`src/rtl/dff_capture_arbiter.sv`:
```
// Round-robin arbiter sharing one capture flip-flop among NUM_REQ requesters.
// The winner's data bit is captured once, then the grant is held for HOLD_CYCLES.
module dff_capture_arbiter #(
  parameter  int NUM_REQ     = 4,
  parameter  int HOLD_CYCLES = 3,
  localparam int IDX_W       = $clog2(NUM_REQ)
) (
  input  logic               clk,
  input  logic               rst,
  input  logic [NUM_REQ-1:0] req,
  input  logic [NUM_REQ-1:0] din,
  output logic [NUM_REQ-1:0] grant,
  output logic               q,
  output logic               q_valid,
  output logic [IDX_W-1:0]   q_owner,
  output logic               busy
);

  typedef enum logic [1:0] {
    S_IDLE  = 2'd0,
    S_GRANT = 2'd1,
    S_HOLD  = 2'd2
  } state_t;

  localparam logic [3:0]       HOLD_LOAD = 4'(HOLD_CYCLES - 1);
  localparam logic [IDX_W-1:0] LAST_IDX  = IDX_W'(NUM_REQ - 1);
  localparam logic [IDX_W:0]   NUM_REQ_W = (IDX_W + 1)'(NUM_REQ);

  state_t           state;
  state_t           next_state;
  logic [IDX_W-1:0] owner;
  logic [IDX_W-1:0] rr_ptr;
  logic [3:0]       hold_cnt;

  logic [IDX_W-1:0] win_idx;
  logic             win_found;
  logic [IDX_W:0]   cand;
  logic             owner_req;

  function automatic logic [NUM_REQ-1:0] onehot(input logic [IDX_W-1:0] idx);
    onehot      = '0;
    onehot[idx] = 1'b1;
  endfunction

  // Pointer advance wraps at NUM_REQ, which need not be a power of two.
  function automatic logic [IDX_W-1:0] ptr_inc(input logic [IDX_W-1:0] p);
    if (p == LAST_IDX) ptr_inc = '0;
    else               ptr_inc = p + IDX_W'(1);
  endfunction

  assign owner_req = req[owner];

  // Round-robin scan: first set request at rr_ptr, rr_ptr+1, ... modulo NUM_REQ.
  always_comb begin
    // NOTE: every signal written here gets a default first so no latch is inferred.
    win_idx   = rr_ptr;
    win_found = 1'b0;
    cand      = '0;
    for (int i = 0; i < NUM_REQ; i++) begin
      cand = {1'b0, rr_ptr} + (IDX_W + 1)'(i);
      if (cand >= NUM_REQ_W) cand = cand - NUM_REQ_W;
      if (!win_found && req[cand[IDX_W-1:0]]) begin
        win_idx   = cand[IDX_W-1:0];
        win_found = 1'b1;
      end
    end
  end

  // State register.
  always_ff @(posedge clk) begin
    // NOTE: sequential state uses non-blocking assignments so all flops update together.
    if (rst) state <= S_IDLE;
    else     state <= next_state;
  end

  // Next-state logic.
  always_comb begin
    next_state = state;
    unique case (state)
      S_IDLE:  if (win_found) next_state = S_GRANT;
      S_GRANT: next_state = owner_req ? S_HOLD : S_IDLE;
      S_HOLD:  if (!owner_req || hold_cnt == 4'd0) next_state = S_IDLE;
      default: next_state = S_IDLE;
    endcase
  end

  // Output decode.
  always_comb begin
    busy = (state != S_IDLE);
  end

  // Grant, capture register, owner tracking and hold counter.
  always_ff @(posedge clk) begin
    if (rst) begin
      grant    <= '0;
      owner    <= '0;
      rr_ptr   <= '0;
      hold_cnt <= '0;
      q        <= 1'b0;
      q_valid  <= 1'b0;
      q_owner  <= '0;
    end else begin
      q_valid <= 1'b0;
      unique case (state)
        S_IDLE: begin
          if (win_found) begin
            owner <= win_idx;
            grant <= onehot(win_idx);
          end
        end
        S_GRANT: begin
          if (owner_req) begin
            q        <= din[owner];
            q_owner  <= owner;
            q_valid  <= 1'b1;
            rr_ptr   <= ptr_inc(owner);
            hold_cnt <= HOLD_LOAD;
          end else begin
            // Withdrawn before capture: drop the grant, keep pointer and data.
            grant <= '0;
          end
        end
        S_HOLD: begin
          if (next_state == S_IDLE) grant    <= '0;
          else                      hold_cnt <= hold_cnt - 4'd1;
        end
        default: grant <= '0;
      endcase
    end
  end

  a_grant_onehot0: assert property (@(posedge clk) disable iff (rst) $onehot0(grant));
  a_valid_in_hold: assert property (@(posedge clk) disable iff (rst) q_valid |-> state == S_HOLD);
  a_busy_grant:    assert property (@(posedge clk) disable iff (rst) busy == (grant != '0));

endmodule
```
`config.mk`:
```
export PLATFORM = asap7
export DESIGN_NAME = dff_capture_arbiter
export DESIGN_NICKNAME = d
export VERILOG_FILES = /design/src/rtl/dff_capture_arbiter.sv
export SDC_FILE = /design/constraint.sdc
export NUM_CORES = 1
export LEC_CHECK = 0
export ABC_CLOCK_PERIOD_IN_PS = 325
export BUFFER_PORTS_ARGS = -buffer_cell BUFx2_ASAP7_75t_R
export CORE_ASPECT_RATIO = 1.4
export CORE_UTILIZATION = 53
export CORNER = BC
export DETAILED_ROUTE_END_ITERATION = 12
export PLACE_DENSITY = 0.73
export RECOVER_POWER = 100
export SLEW_MARGIN = 20
export SYNTH_ARGS = -nofsm -noshare
export SYNTH_HDL_FRONTEND = slang
export SYNTH_SLANG_ARGS = --single-unit
```
`constraint.sdc`:
```
# times in ps, capacitances in fF
create_clock -name clk -period 325 [get_ports clk]
set_clock_uncertainty 20 [all_clocks]
set_input_delay 0 -clock clk [delete_from_list [all_inputs] [get_ports clk]]
set_output_delay 0 -clock clk [all_outputs]
set_load 2 [all_outputs]
```
==> summary.txt, run 1 <==
Die
  – Die Y-Extent: 8.14 µm
  – Row cnt: 22
  – IO Pins: 19
  – Die area: 52.0 µm²
  – Core area: 25.7 µm²
  – Initial Utilization: 55.7%
  – Die X: 6.39 µm

Global routing
  – Overflow after GRT: 0
  – Busiest grt layer: M3
  – GRT M3 Usage: 14.7%
  – First-pass GRT wire length: 417 µm
  – M4 GRT Util: 2.31%
  – GRT Total Usage: 6.13%
  – Vias in the first global route: 1076
  – Maximum number of pins on one net before global-route repair: 15
  – GR Util M2: 9.98%

Setup path
  – R2R Path Start: owner[0]
  – Reg-to-Reg End: q
  – Critical path peak fanout: 11
  – FF-to-FF path depth: 6
  – R2r setup slk: 90 ps
  – Crit path to: q
  – Critical path class: flop to flop
  – Critical Path Sink Type: flop
  – CP arrival: 250 ps
  – Required @ worst endpoint: 340 ps
  – Startpoint Class: flop
  – Critical path launch point: owner[0]

Logic synthesis
  – Syn Inst Count: 116
  – Cell with the most instances after synthesis: INVx1
  – Synth async-reset ratio: 0%
  – Sequential share of the synthesized area: 36.7%
  – Main synth FF type: DFFHQNx1
  – Commonest cells post-synth: INVx1 (22), DFFHQNx1 (18), AND2x2 (9), NAND2x1 (9), OA211x2 (9)
  – Mapped Avg Cell Area: 0.123 µm²
  – Netlist Area Pre-Place: 14.3 µm²
  – Yosys top cell by area: DFFHQNx1
  – Syn nets: 126
  – Yosys top cell area share: 36.7%
  – Top post-synthesis cells by area: DFFHQNx1 (37%), OA211x2 (7.3%), INVx1 (6.7%)
  – Seq cells post-synth: 18
  – Yosys warning total: 1
  – Netlist cell types: 24

STA
  – Hold Slack: 4.13 ps
  – F_max: 4250 MHz
  – # setup viols final: 0
  – TNS Setup: 0 ps
  – Fin crit period: 235 ps
  – Max Slew Vio Count: 0
  – Final period utilization: 72.3%
  – Worst-Margin Slew: 66.8 ps
  – Hold Vio Cnt, Final: 0
  – Max_slew headroom: 79.1%
  – RSZ-0062 raised after global routing: false

Final layout
  – Layout cell share with drive strength beyond 1: 45.9%
  – Diodes inserted: 0
  – Final Non-Filler Cells: 190
  – Syn-to-layout area delta: 23.6%
  – Filler cells: 158
  – Nets: 157

Route
  – WL/cell: 1.31 µm
  – Total Wirelength: 249 µm
  – Via density: 5.76
  – DRC Markers: 0
  – 1st-pass router iterations: 2
  – Antenna viol nets, final: 0
  – Iter 0 DRT Violations: 9
  – Vias: 1094

CTS
  – CTS tree: done
  – Clock latency on the worst-skew pair: 34 ps
  – Htree depth: 1
  – Clock transition at path regs: 23 ps
  – CTS Buf Count: 3
  – CTS root buf: BUFx2
  – Number of clock sinks: 18
  – Maximum root-to-sink buffer count: 2

Run
  – Max-cap violations: 0

Placement
  – IO Port Bufs: 18
  – Final RePlAce weighted congestion: 0.514
  – Post-DP HPWL: 193 µm
  – Cell count after placement: 174

Pwr
  – Power per cell area: 12600 nW/µm²
  – Peak supply drop: 5.06 mV
  – Total power: 0.000223 W
  – LEAKAGE: 10.4 nW

Run status
  – Status: complete, no violations

Hold path
  – Min-Delay Path Class: input pin to flop
-- layer usage --
layer / part of all wire [%] / vias up / wire length, µm
M7: 0 / - / 0
M6: 0 / 0 / 0
M5: 3.6 / 0 / 9
M4: 6.0 / 18 / 15
M3: 59 / 48 / 146
M2: 31 / 573 / 77
M1: - / 455 / -
-- where the power goes --
group          switching [W]  internal, W  total (W)
logic              0.0000342    0.0000372  0.0000714
clock network      0.0000267    0.0000199  0.0000466
registers         0.00000861    0.0000964   0.000105
total              0.0000695     0.000154   0.000223
-- worst min path at each step --
stage          slack [ps]  startpoint           to  cells after the start
4_1_cts                 3      req[3]     grant[1]                      5
3_5_place_dp          -11         rst  hold_cnt[3]                      2
2_1_floorplan         -25         rst  hold_cnt[3]                      1
5_1_grt                 4      req[3]     grant[0]                      5
6_report                4      req[3]     grant[1]                      5
3_3_place_gp          -12         rst  hold_cnt[3]                      2
-- repair_timing --
item / 4_1_cts / 5_1_grt
hold buffers: 12 / 0
resized for setup: 0 / 0
hold endpoints to repair: 14 / 0
setup buffers: 0 / 0
-- cell families after synthesis --
| family | after synthesis | share of synthesized area (%) |
|---|---|---|
| AOI/OAI and AO/OA | 35 | 29.6 |
| DFF | 18 | 36.7 |
| buffers and inverters | 26 | 9.80 |
| and+or+nand+nor | 36 | 22.8 |
| xor gates and xnor gates | 1 | 1.12 |
-- sequential cells by signal, indices dropped and copies added, names as in the netlist --
register  cells
state         2
grant         4
owner         2
q_owner       2
rr_ptr        2
q             1
q_valid       1
hold_cnt      4
-- cells in the final DEF, fill, tap and decap left out, types with 3 or more instances in the layout --
master	n
NOR2x1	5
AO32x1	6
OR3x1	3
OA211x2	9
BUFx2	33
INVx1	22
AND2x2	9
AO21x1	3
AND3x1	4
OA21x2	8
DFFHQNx1	18
OR2x2	3
NAND2x1	9
-- worst max-delay path, stage by stage (launching register included) --
cell and delay, ps:
DFFHQNx1 62, INVx1 23, AO211x2 31, AND3x1 44, OAI21x1 14, BUFx2 16, OA211x2 24
-- per-stage QoR --
step                      area [µm²]  utilization [%]  setup WS [ps]
after floorplan                 14.3                -            131
after global placement          16.4             64.1           97.4
after detailed placement        16.4             64.1           94.3
after CTS                       17.7             68.8           90.6
after global routing            17.7             68.8           83.6
final                           17.7             68.8           89.9
-- layout make-up --
cell class | instances | area, µm² | area share, %
multi-input cells | 72 | 7.64 | 43.3
inverters | 22 | 0.962 | 5.45
repair buffers | 30 | 2.19 | 12.4
well taps | 44 | 1.28 | 7.27
flip-flops and latches | 18 | 5.25 | 29.7
clock buffers | 4 | 0.335 | 1.90
Power figures use the tool's default switching activity.
==> inputs of run 2 (changes only) <==
--- a/config.mk
+++ b/config.mk
@@ -5,13 +5,13 @@
 export SDC_FILE = /design/constraint.sdc
 export NUM_CORES = 1
 export LEC_CHECK = 0
-export ABC_CLOCK_PERIOD_IN_PS = 325
+export ABC_CLOCK_PERIOD_IN_PS = 200
 export BUFFER_PORTS_ARGS = -buffer_cell BUFx2_ASAP7_75t_R
 export CORE_ASPECT_RATIO = 1.4
-export CORE_UTILIZATION = 53
+export CORE_UTILIZATION = 50
 export CORNER = BC
 export DETAILED_ROUTE_END_ITERATION = 12
-export PLACE_DENSITY = 0.73
+export PLACE_DENSITY = 0.72
 export RECOVER_POWER = 100
 export SLEW_MARGIN = 20
 export SYNTH_ARGS = -nofsm -noshare
==> constraint.sdc (replaced) <==
# times in ps, capacitances in fF
create_clock -name clk -period 200 [get_ports clk]
set_clock_uncertainty 20 [all_clocks]
set_input_delay 0 -clock clk [delete_from_list [all_inputs] [get_ports clk]]
set_output_delay 0 -clock clk [all_outputs]
set_load 2 [all_outputs]
==> summary.txt, run 2 (synthesized netlist as in run 1, its figures left out) <==
STA
  – # setup viols final: 0 (unchanged)
  – Worst-Margin Slew: 61.2 ps (was 66.8 ps)
  – TNS Setup: 0 ps (unchanged)
  – F_max: 5220 MHz (was 4250 MHz)
  – Fin crit period: 192 ps (was 235 ps)
  – Max Slew Vio Count: 0 (unchanged)
  – Max_slew headroom: 80.9% (was 79.1%)
  – Final period utilization: 95.8% (was 72.3%)
  – Hold Vio Cnt, Final: 0 (unchanged)
  – RSZ-0062 raised after global routing: false (unchanged)

Setup path
  – Critical Path Sink Type: flop (unchanged)
  – CP arrival: 198 ps (was 250 ps)
  – R2R Path Start: owner[0] (unchanged)
  – Critical path launch point: owner[0] (unchanged)
  – WP buf/inv: 2 (unchanged)
  – CP delay by family, top: flip-flops (was compound AO/OA/AOI/OAI gates)
  – Critical path class: flop to flop (unchanged)
  – Startpoint Class: flop (unchanged)
  – Slowest Stage Delay on Critical Path: 48 ps (was 62 ps)
  – Crit-path cells: INVx1, AO211x2, AND3x1, BUFx6f, AND2x2, OA21x2 (was INVx1, AO211x2, AND3x1, OAI21x1, BUFx2, OA211x2)
  – Required @ worst endpoint: 206 ps (was 340 ps)
  – Slowest CP cell: DFFHQNx1 (unchanged)
  – Critical path peak fanout: 11 (unchanged)

Route
  – DRC Markers: 0 (unchanged)
  – 1st-pass router iterations: 3 (was 2)
  – WL/cell: 1.26 µm (was 1.31 µm)
  – Vias: 1102 (was 1094)
  – Via density: 5.54 (was 5.76)
  – Iter 0 DRT Violations: 30 (was 9)
  – Total Wirelength: 251 µm (was 249 µm)
  – Antenna viol nets, final: 0 (unchanged)

Final layout
  – Commonest non-fill, non-tap cell in the layout: BUFx2 (unchanged)
  – Layout cell share with drive strength beyond 1: 48.4% (was 45.9%)
  – Nets: 164 (was 157)
  – Diodes inserted: 0 (unchanged)
  – Filler cells: 165 (was 158)
  – Syn-to-layout area delta: 28.5% (was 23.6%)
  – Top flop regs: grant: 4 flops, hold_cnt: 4 flops (unchanged)
  – Leading cell types in the layout, fill and taps excluded: BUFx2 (35), INVx1 (22), DFFHQNx1 (18) (was BUFx2 (33), INVx1 (22), DFFHQNx1 (18))

CTS
  – CTS Buf Count: 3 (unchanged)
  – Postcts setup bufs: 0 (unchanged)
  – Htree depth: 1 (unchanged)
  – Clock transition at path regs: 24 ps (was 23 ps)
  – Maximum root-to-sink buffer count: 2 (unchanged)
  – CTS root buf: BUFx2 (unchanged)
  – PostCTS Resize Cnt: 0 (unchanged)
  – CTS tree: done (unchanged)
  – Clock latency on the worst-skew pair: 34 ps (about the same)
  – Number of clock sinks: 18 (unchanged)

Pwr
  – Peak supply drop: 8.37 mV (was 5.06 mV)
  – Power per cell area: 20100 nW/µm² (was 12600 nW/µm²)
  – LEAKAGE: 11.2 nW (was 10.4 nW)
  – Total power: 0.000369 W (was 0.000223 W)

Die
  – IO Pins: 19 (unchanged)
  – Core area: 27.8 µm² (was 25.7 µm²)
  – Die Y-Extent: 8.32 µm (was 8.14 µm)
  – Row cnt: 23 (was 22)
  – Initial Utilization: 51.3% (was 55.7%)
  – Die area: 54.2 µm² (was 52.0 µm²)
  – Die X: 6.52 µm (was 6.39 µm)

Placement
  – Final RePlAce weighted congestion: 0.506 (was 0.514)
  – Post-DP HPWL: 195 µm (was 193 µm)
  – IO Port Bufs: 18 (unchanged)

Global routing
  – Vias in the first global route: 1121 (was 1076)
  – GRT Total Usage: 6.30% (was 6.13%)
  – First-pass GRT wire length: 436 µm (was 417 µm)
  – Overflow after GRT: 0 (unchanged)
  – Maximum number of pins on one net before global-route repair: 15 (unchanged)

Hold path
  – Min-Delay Path Class: input pin to flop (unchanged)
  – Hold_sp: req[3] (unchanged)

Run status
  – Status: complete, no violations (unchanged)

Run
  – Max-cap violations: 0 (unchanged)
run 2: per-layer routing:
| metal | GRT usage [%] | routed length, µm |
|---|---|---|
| M7 | 0 | 0 |
| M6 | 0 | 0 |
| M5 | 2.69 | 13 |
| M4 | 2.59 | 16 |
| M3 | 14.8 | 143 |
| M2 | 10.2 | 78 |
run 2: report_power, final:
part / total [W] / switching [W] / internal, W
combinational: 0.000127 / 0.0000605 / 0.0000667
clock: 0.0000754 / 0.0000431 / 0.0000324
sequential: 0.000167 / 0.00000993 / 0.000157
run 2: layout make-up:
type | count | area, µm² | area share [%]
Clock buffer | 4 | 0.335 | 1.83
Inverter | 22 | 0.962 | 5.24
Multi-Input combinational cell | 72 | 7.64 | 41.6
Sequential cell | 18 | 5.25 | 28.6
Tap cell | 46 | 1.34 | 7.31
Timing Repair Buffer | 37 | 2.83 | 15.4
run 2: per-stage QoR:
step	hold WS, ps	util (%)	setup slack [ps]	cells	cell area, µm²
after floorplan	-24.7	-	6.24	116	14.3
after global placement	-11.6	61.4	9.76	182	17.1
after detailed placement	-11.1	61.4	7.00	182	17.1
after CTS	3.63	66.0	8.36	199	18.4
after global routing	5.75	66.0	1.90	199	18.4
final	4.44	66.0	8.36	199	18.4
run 2: worst paths after layout:
kind	end	slack, ps	cells past startpoint
worst max-delay path	rr_ptr[0]	8	6
worst min-delay path	grant[0]	4	5
worst max register to register	rr_ptr[0]	8	6
worst min register to register	grant[2]	24	2
run 2: worst reg2reg max path, stage by stage, from the launching register on:
cell and delay [ps]:
DFFHQNx1 48, INVx1 18, AO211x2 29, AND3x1 22, BUFx6f 17, AND2x2 16, OA21x2 15
run 2: timing repair:
item                                   4_1_cts  5_1_grt
setup endpoints to repair                    0        0
hold buffers                                13        0
endpoints found under the hold margin       14        0
==> inputs of run 3 (changes only) <==
--- a/config.mk
+++ b/config.mk
@@ -7,7 +7,7 @@
 export LEC_CHECK = 0
 export ABC_CLOCK_PERIOD_IN_PS = 200
 export BUFFER_PORTS_ARGS = -buffer_cell BUFx2_ASAP7_75t_R
-export CORE_ASPECT_RATIO = 1.4
+export CORE_ASPECT_RATIO = 1.5
 export CORE_UTILIZATION = 50
 export CORNER = BC
 export DETAILED_ROUTE_END_ITERATION = 12
==> summary.txt, run 3 (synthesized netlist as in run 1, its figures left out) <==
Route
  – Via density: 5.66 (was 5.54)
  – Wl on M2: 91 µm (was 78 µm)
  – Iter 0 DRT Violations: 31 (was 30)
  – DRC Markers: 0 (unchanged)
  – M4 wire len: 12 µm (was 16 µm)
  – WL/cell: 1.30 µm (was 1.26 µm)
  – Antenna viol nets, final: 0 (unchanged)
  – Total Wirelength: 258 µm (was 251 µm)
  – Vias: 1120 (was 1102)
  – 1st-pass router iterations: 2 (was 3)
  – M3 routed WL: 139 µm (was 143 µm)

Final layout
  – Commonest non-fill, non-tap cell in the layout: BUFx2 (unchanged)
  – Top flop regs: grant: 4 flops, hold_cnt: 4 flops (unchanged)
  – Multi-input logic area: 7.64 µm² (unchanged)
  – Diodes inserted: 0 (unchanged)
  – Nets: 163 (was 164)
  – Final non-filler cell area: 18.3 µm² (was 18.4 µm²)
  – Layout cell share with drive strength beyond 1: 48.7% (was 48.4%)
  – Final Non-Filler Cells: 198 (was 199)
  – Register area: 5.25 µm² (unchanged)
  – Filler cells: 147 (was 165)
  – Syn-to-layout area delta: 28.1% (was 28.5%)
  – Leading cell types in the layout, fill and taps excluded: BUFx2 (34), INVx1 (21), DFFHQNx1 (18) (was BUFx2 (35), INVx1 (22), DFFHQNx1 (18))

CTS
  – Postcts setup bufs: 0 (unchanged)
  – CTS tree: done (unchanged)
  – Clock transition at path regs: 23 ps (was 24 ps)
  – Number of clock sinks: 18 (unchanged)
  – CTS Buf Count: 3 (unchanged)
  – Clock latency on the worst-skew pair: 34 ps (about the same)
  – Maximum root-to-sink buffer count: 2 (unchanged)
  – CTS root buf: BUFx2 (unchanged)
  – Htree depth: 1 (unchanged)

Global routing
  – Maximum number of pins on one net before global-route repair: 15 (unchanged)
  – Overflow after GRT: 0 (unchanged)
  – First-pass GRT wire length: 439 µm (was 436 µm)
  – GRT Total Usage: 6.33% (was 6.30%)
  – Vias in the first global route: 1135 (was 1121)

Pwr
  – Power per cell area: 20300 nW/µm² (was 20100 nW/µm²)
  – Pint: 0.000255 W (was 0.000256 W)
  – Peak supply drop: 8.28 mV (was 8.37 mV)
  – Switch Pwr: 0.000115 W (was 0.000113 W)
  – Sequential share of power: 45.0% (was 45.1%)
  – Gate power share: 34.3% (was 34.4%)
  – Sw Share: 31.1% (was 30.7%)
  – LEAKAGE: 11.2 nW (about the same)
  – Clock Power Share: 20.8% (was 20.4%)

STA
  – Hold Vio Cnt, Final: 0 (unchanged)
  – RSZ-0062 raised after global routing: false (unchanged)
  – # setup viols final: 0 (unchanged)
  – TNS Setup: 0 ps (unchanged)
  – Fin crit period: 193 ps (was 192 ps)
  – Hold Slack: 3.56 ps (was 4.44 ps)
  – Final period utilization: 96.6% (was 95.8%)
  – Max Slew Vio Count: 0 (unchanged)
  – Worst-Margin Slew: 63.6 ps (was 61.2 ps)
  – Max_slew headroom: 80.1% (was 80.9%)
  – F_max: 5180 MHz (was 5220 MHz)

Run
  – Max-cap violations: 0 (unchanged)

Die
  – Core area: 26.8 µm² (was 27.8 µm²)
  – Die Y-Extent: 8.55 µm (was 8.32 µm)
  – Initial Utilization: 53.3% (was 51.3%)
  – Die X: 6.36 µm (was 6.52 µm)
  – Row cnt: 23 (unchanged)
  – Die area: 54.4 µm² (was 54.2 µm²)
  – IO Pins: 19 (unchanged)

Run status
  – Status: complete, no violations (unchanged)

Setup path
  – Critical path peak fanout: 11 (unchanged)
  – Startpoint Class: flop (unchanged)
  – Critical Path Sink Type: flop (unchanged)
  – CP arrival: 209 ps (was 198 ps)
  – Critical path class: flop to flop (unchanged)
  – Required @ worst endpoint: 216 ps (was 206 ps)

Placement
  – Final RePlAce weighted congestion: 0.520 (was 0.506)
  – Placed Area: 17.1 µm² (unchanged)
  – Cell count after placement: 182 (unchanged)
  – Post-DP HPWL: 203 µm (was 195 µm)
  – IO Port Bufs: 18 (unchanged)

Hold path
  – Min-Delay Path Class: input pin to flop (unchanged)
[run 3: layout make-up]
type | count | area share [%]
Tap cell | 46 | 7.33
Clock buffer | 4 | 1.83
Inverter | 22 | 5.34
Sequential cell | 18 | 28.7
Multi-Input combinational cell | 72 | 41.8
Timing Repair Buffer | 36 | 15.1
[run 3: final timing paths]
kind | startpoint | to | slack, ps | cells after the start
worst min register to register | grant[3] | grant[3] | 24 | 2
worst max register to register | owner[0] | q | 7 | 7
worst max-delay path | owner[0] | q | 7 | 7
worst min-delay path | req[3] | grant[0] | 4 | 5
[run 3: worst max-delay path, cell delays in order, from the launching register on]
cell	delay, ps
DFFHQNx1	51
AND2x2	18
AO211x2	21
AND3x1	21
BUFx6f	17
OAI21x1	8
BUFx2	14
OA211x2	24
[run 3: through the flow]
stage / total power, W / setup slack (ps) / utilization [%]
5_1_grt: 0.000382 / 0.655 / 68.2
3_5_place_dp: 0.000293 / 6.38 / 63.7
6_report: 0.000371 / 6.79 / 68.2
2_1_floorplan: 0.000269 / 6.24 / -
3_3_place_gp: 0.000292 / 10.0 / 63.7
4_1_cts: 0.000371 / 2.61 / 68.2
[run 3: what timing repair did]
| item | CTS | global route |
|---|---|---|
| hold endpoints to repair | 14 | 0 |
| gates resized for setup | 0 | 1 |
| hold buffers | 12 | 0 |
| endpoints found under the setup margin | 0 | 1 |
[run 3: per-layer routing]
| metal | track usage, % | part of all wire (%) | up-vias |
|---|---|---|---|
| M6 | 0 | 0 | 0 |
| M2 | 10.6 | 35 | 590 |
| M3 | 15.2 | 54 | 45 |
| M4 | 1.82 | 4.7 | 18 |
| M5 | 2.82 | 5.4 | 0 |
| M1 | - | - | 467 |
| M7 | 0 | 0 | - |
[run 3: power by group through the flow]
stage	clock network, W	logic [W]	registers (W)
after floorplan	0	0.0000979	0.000172
after global placement	0	0.000120	0.000172
after detailed placement	0	0.000121	0.000172
after CTS	0.0000774	0.000127	0.000167
after global routing	0.0000812	0.000133	0.000168
final	0.0000769	0.000127	0.000167
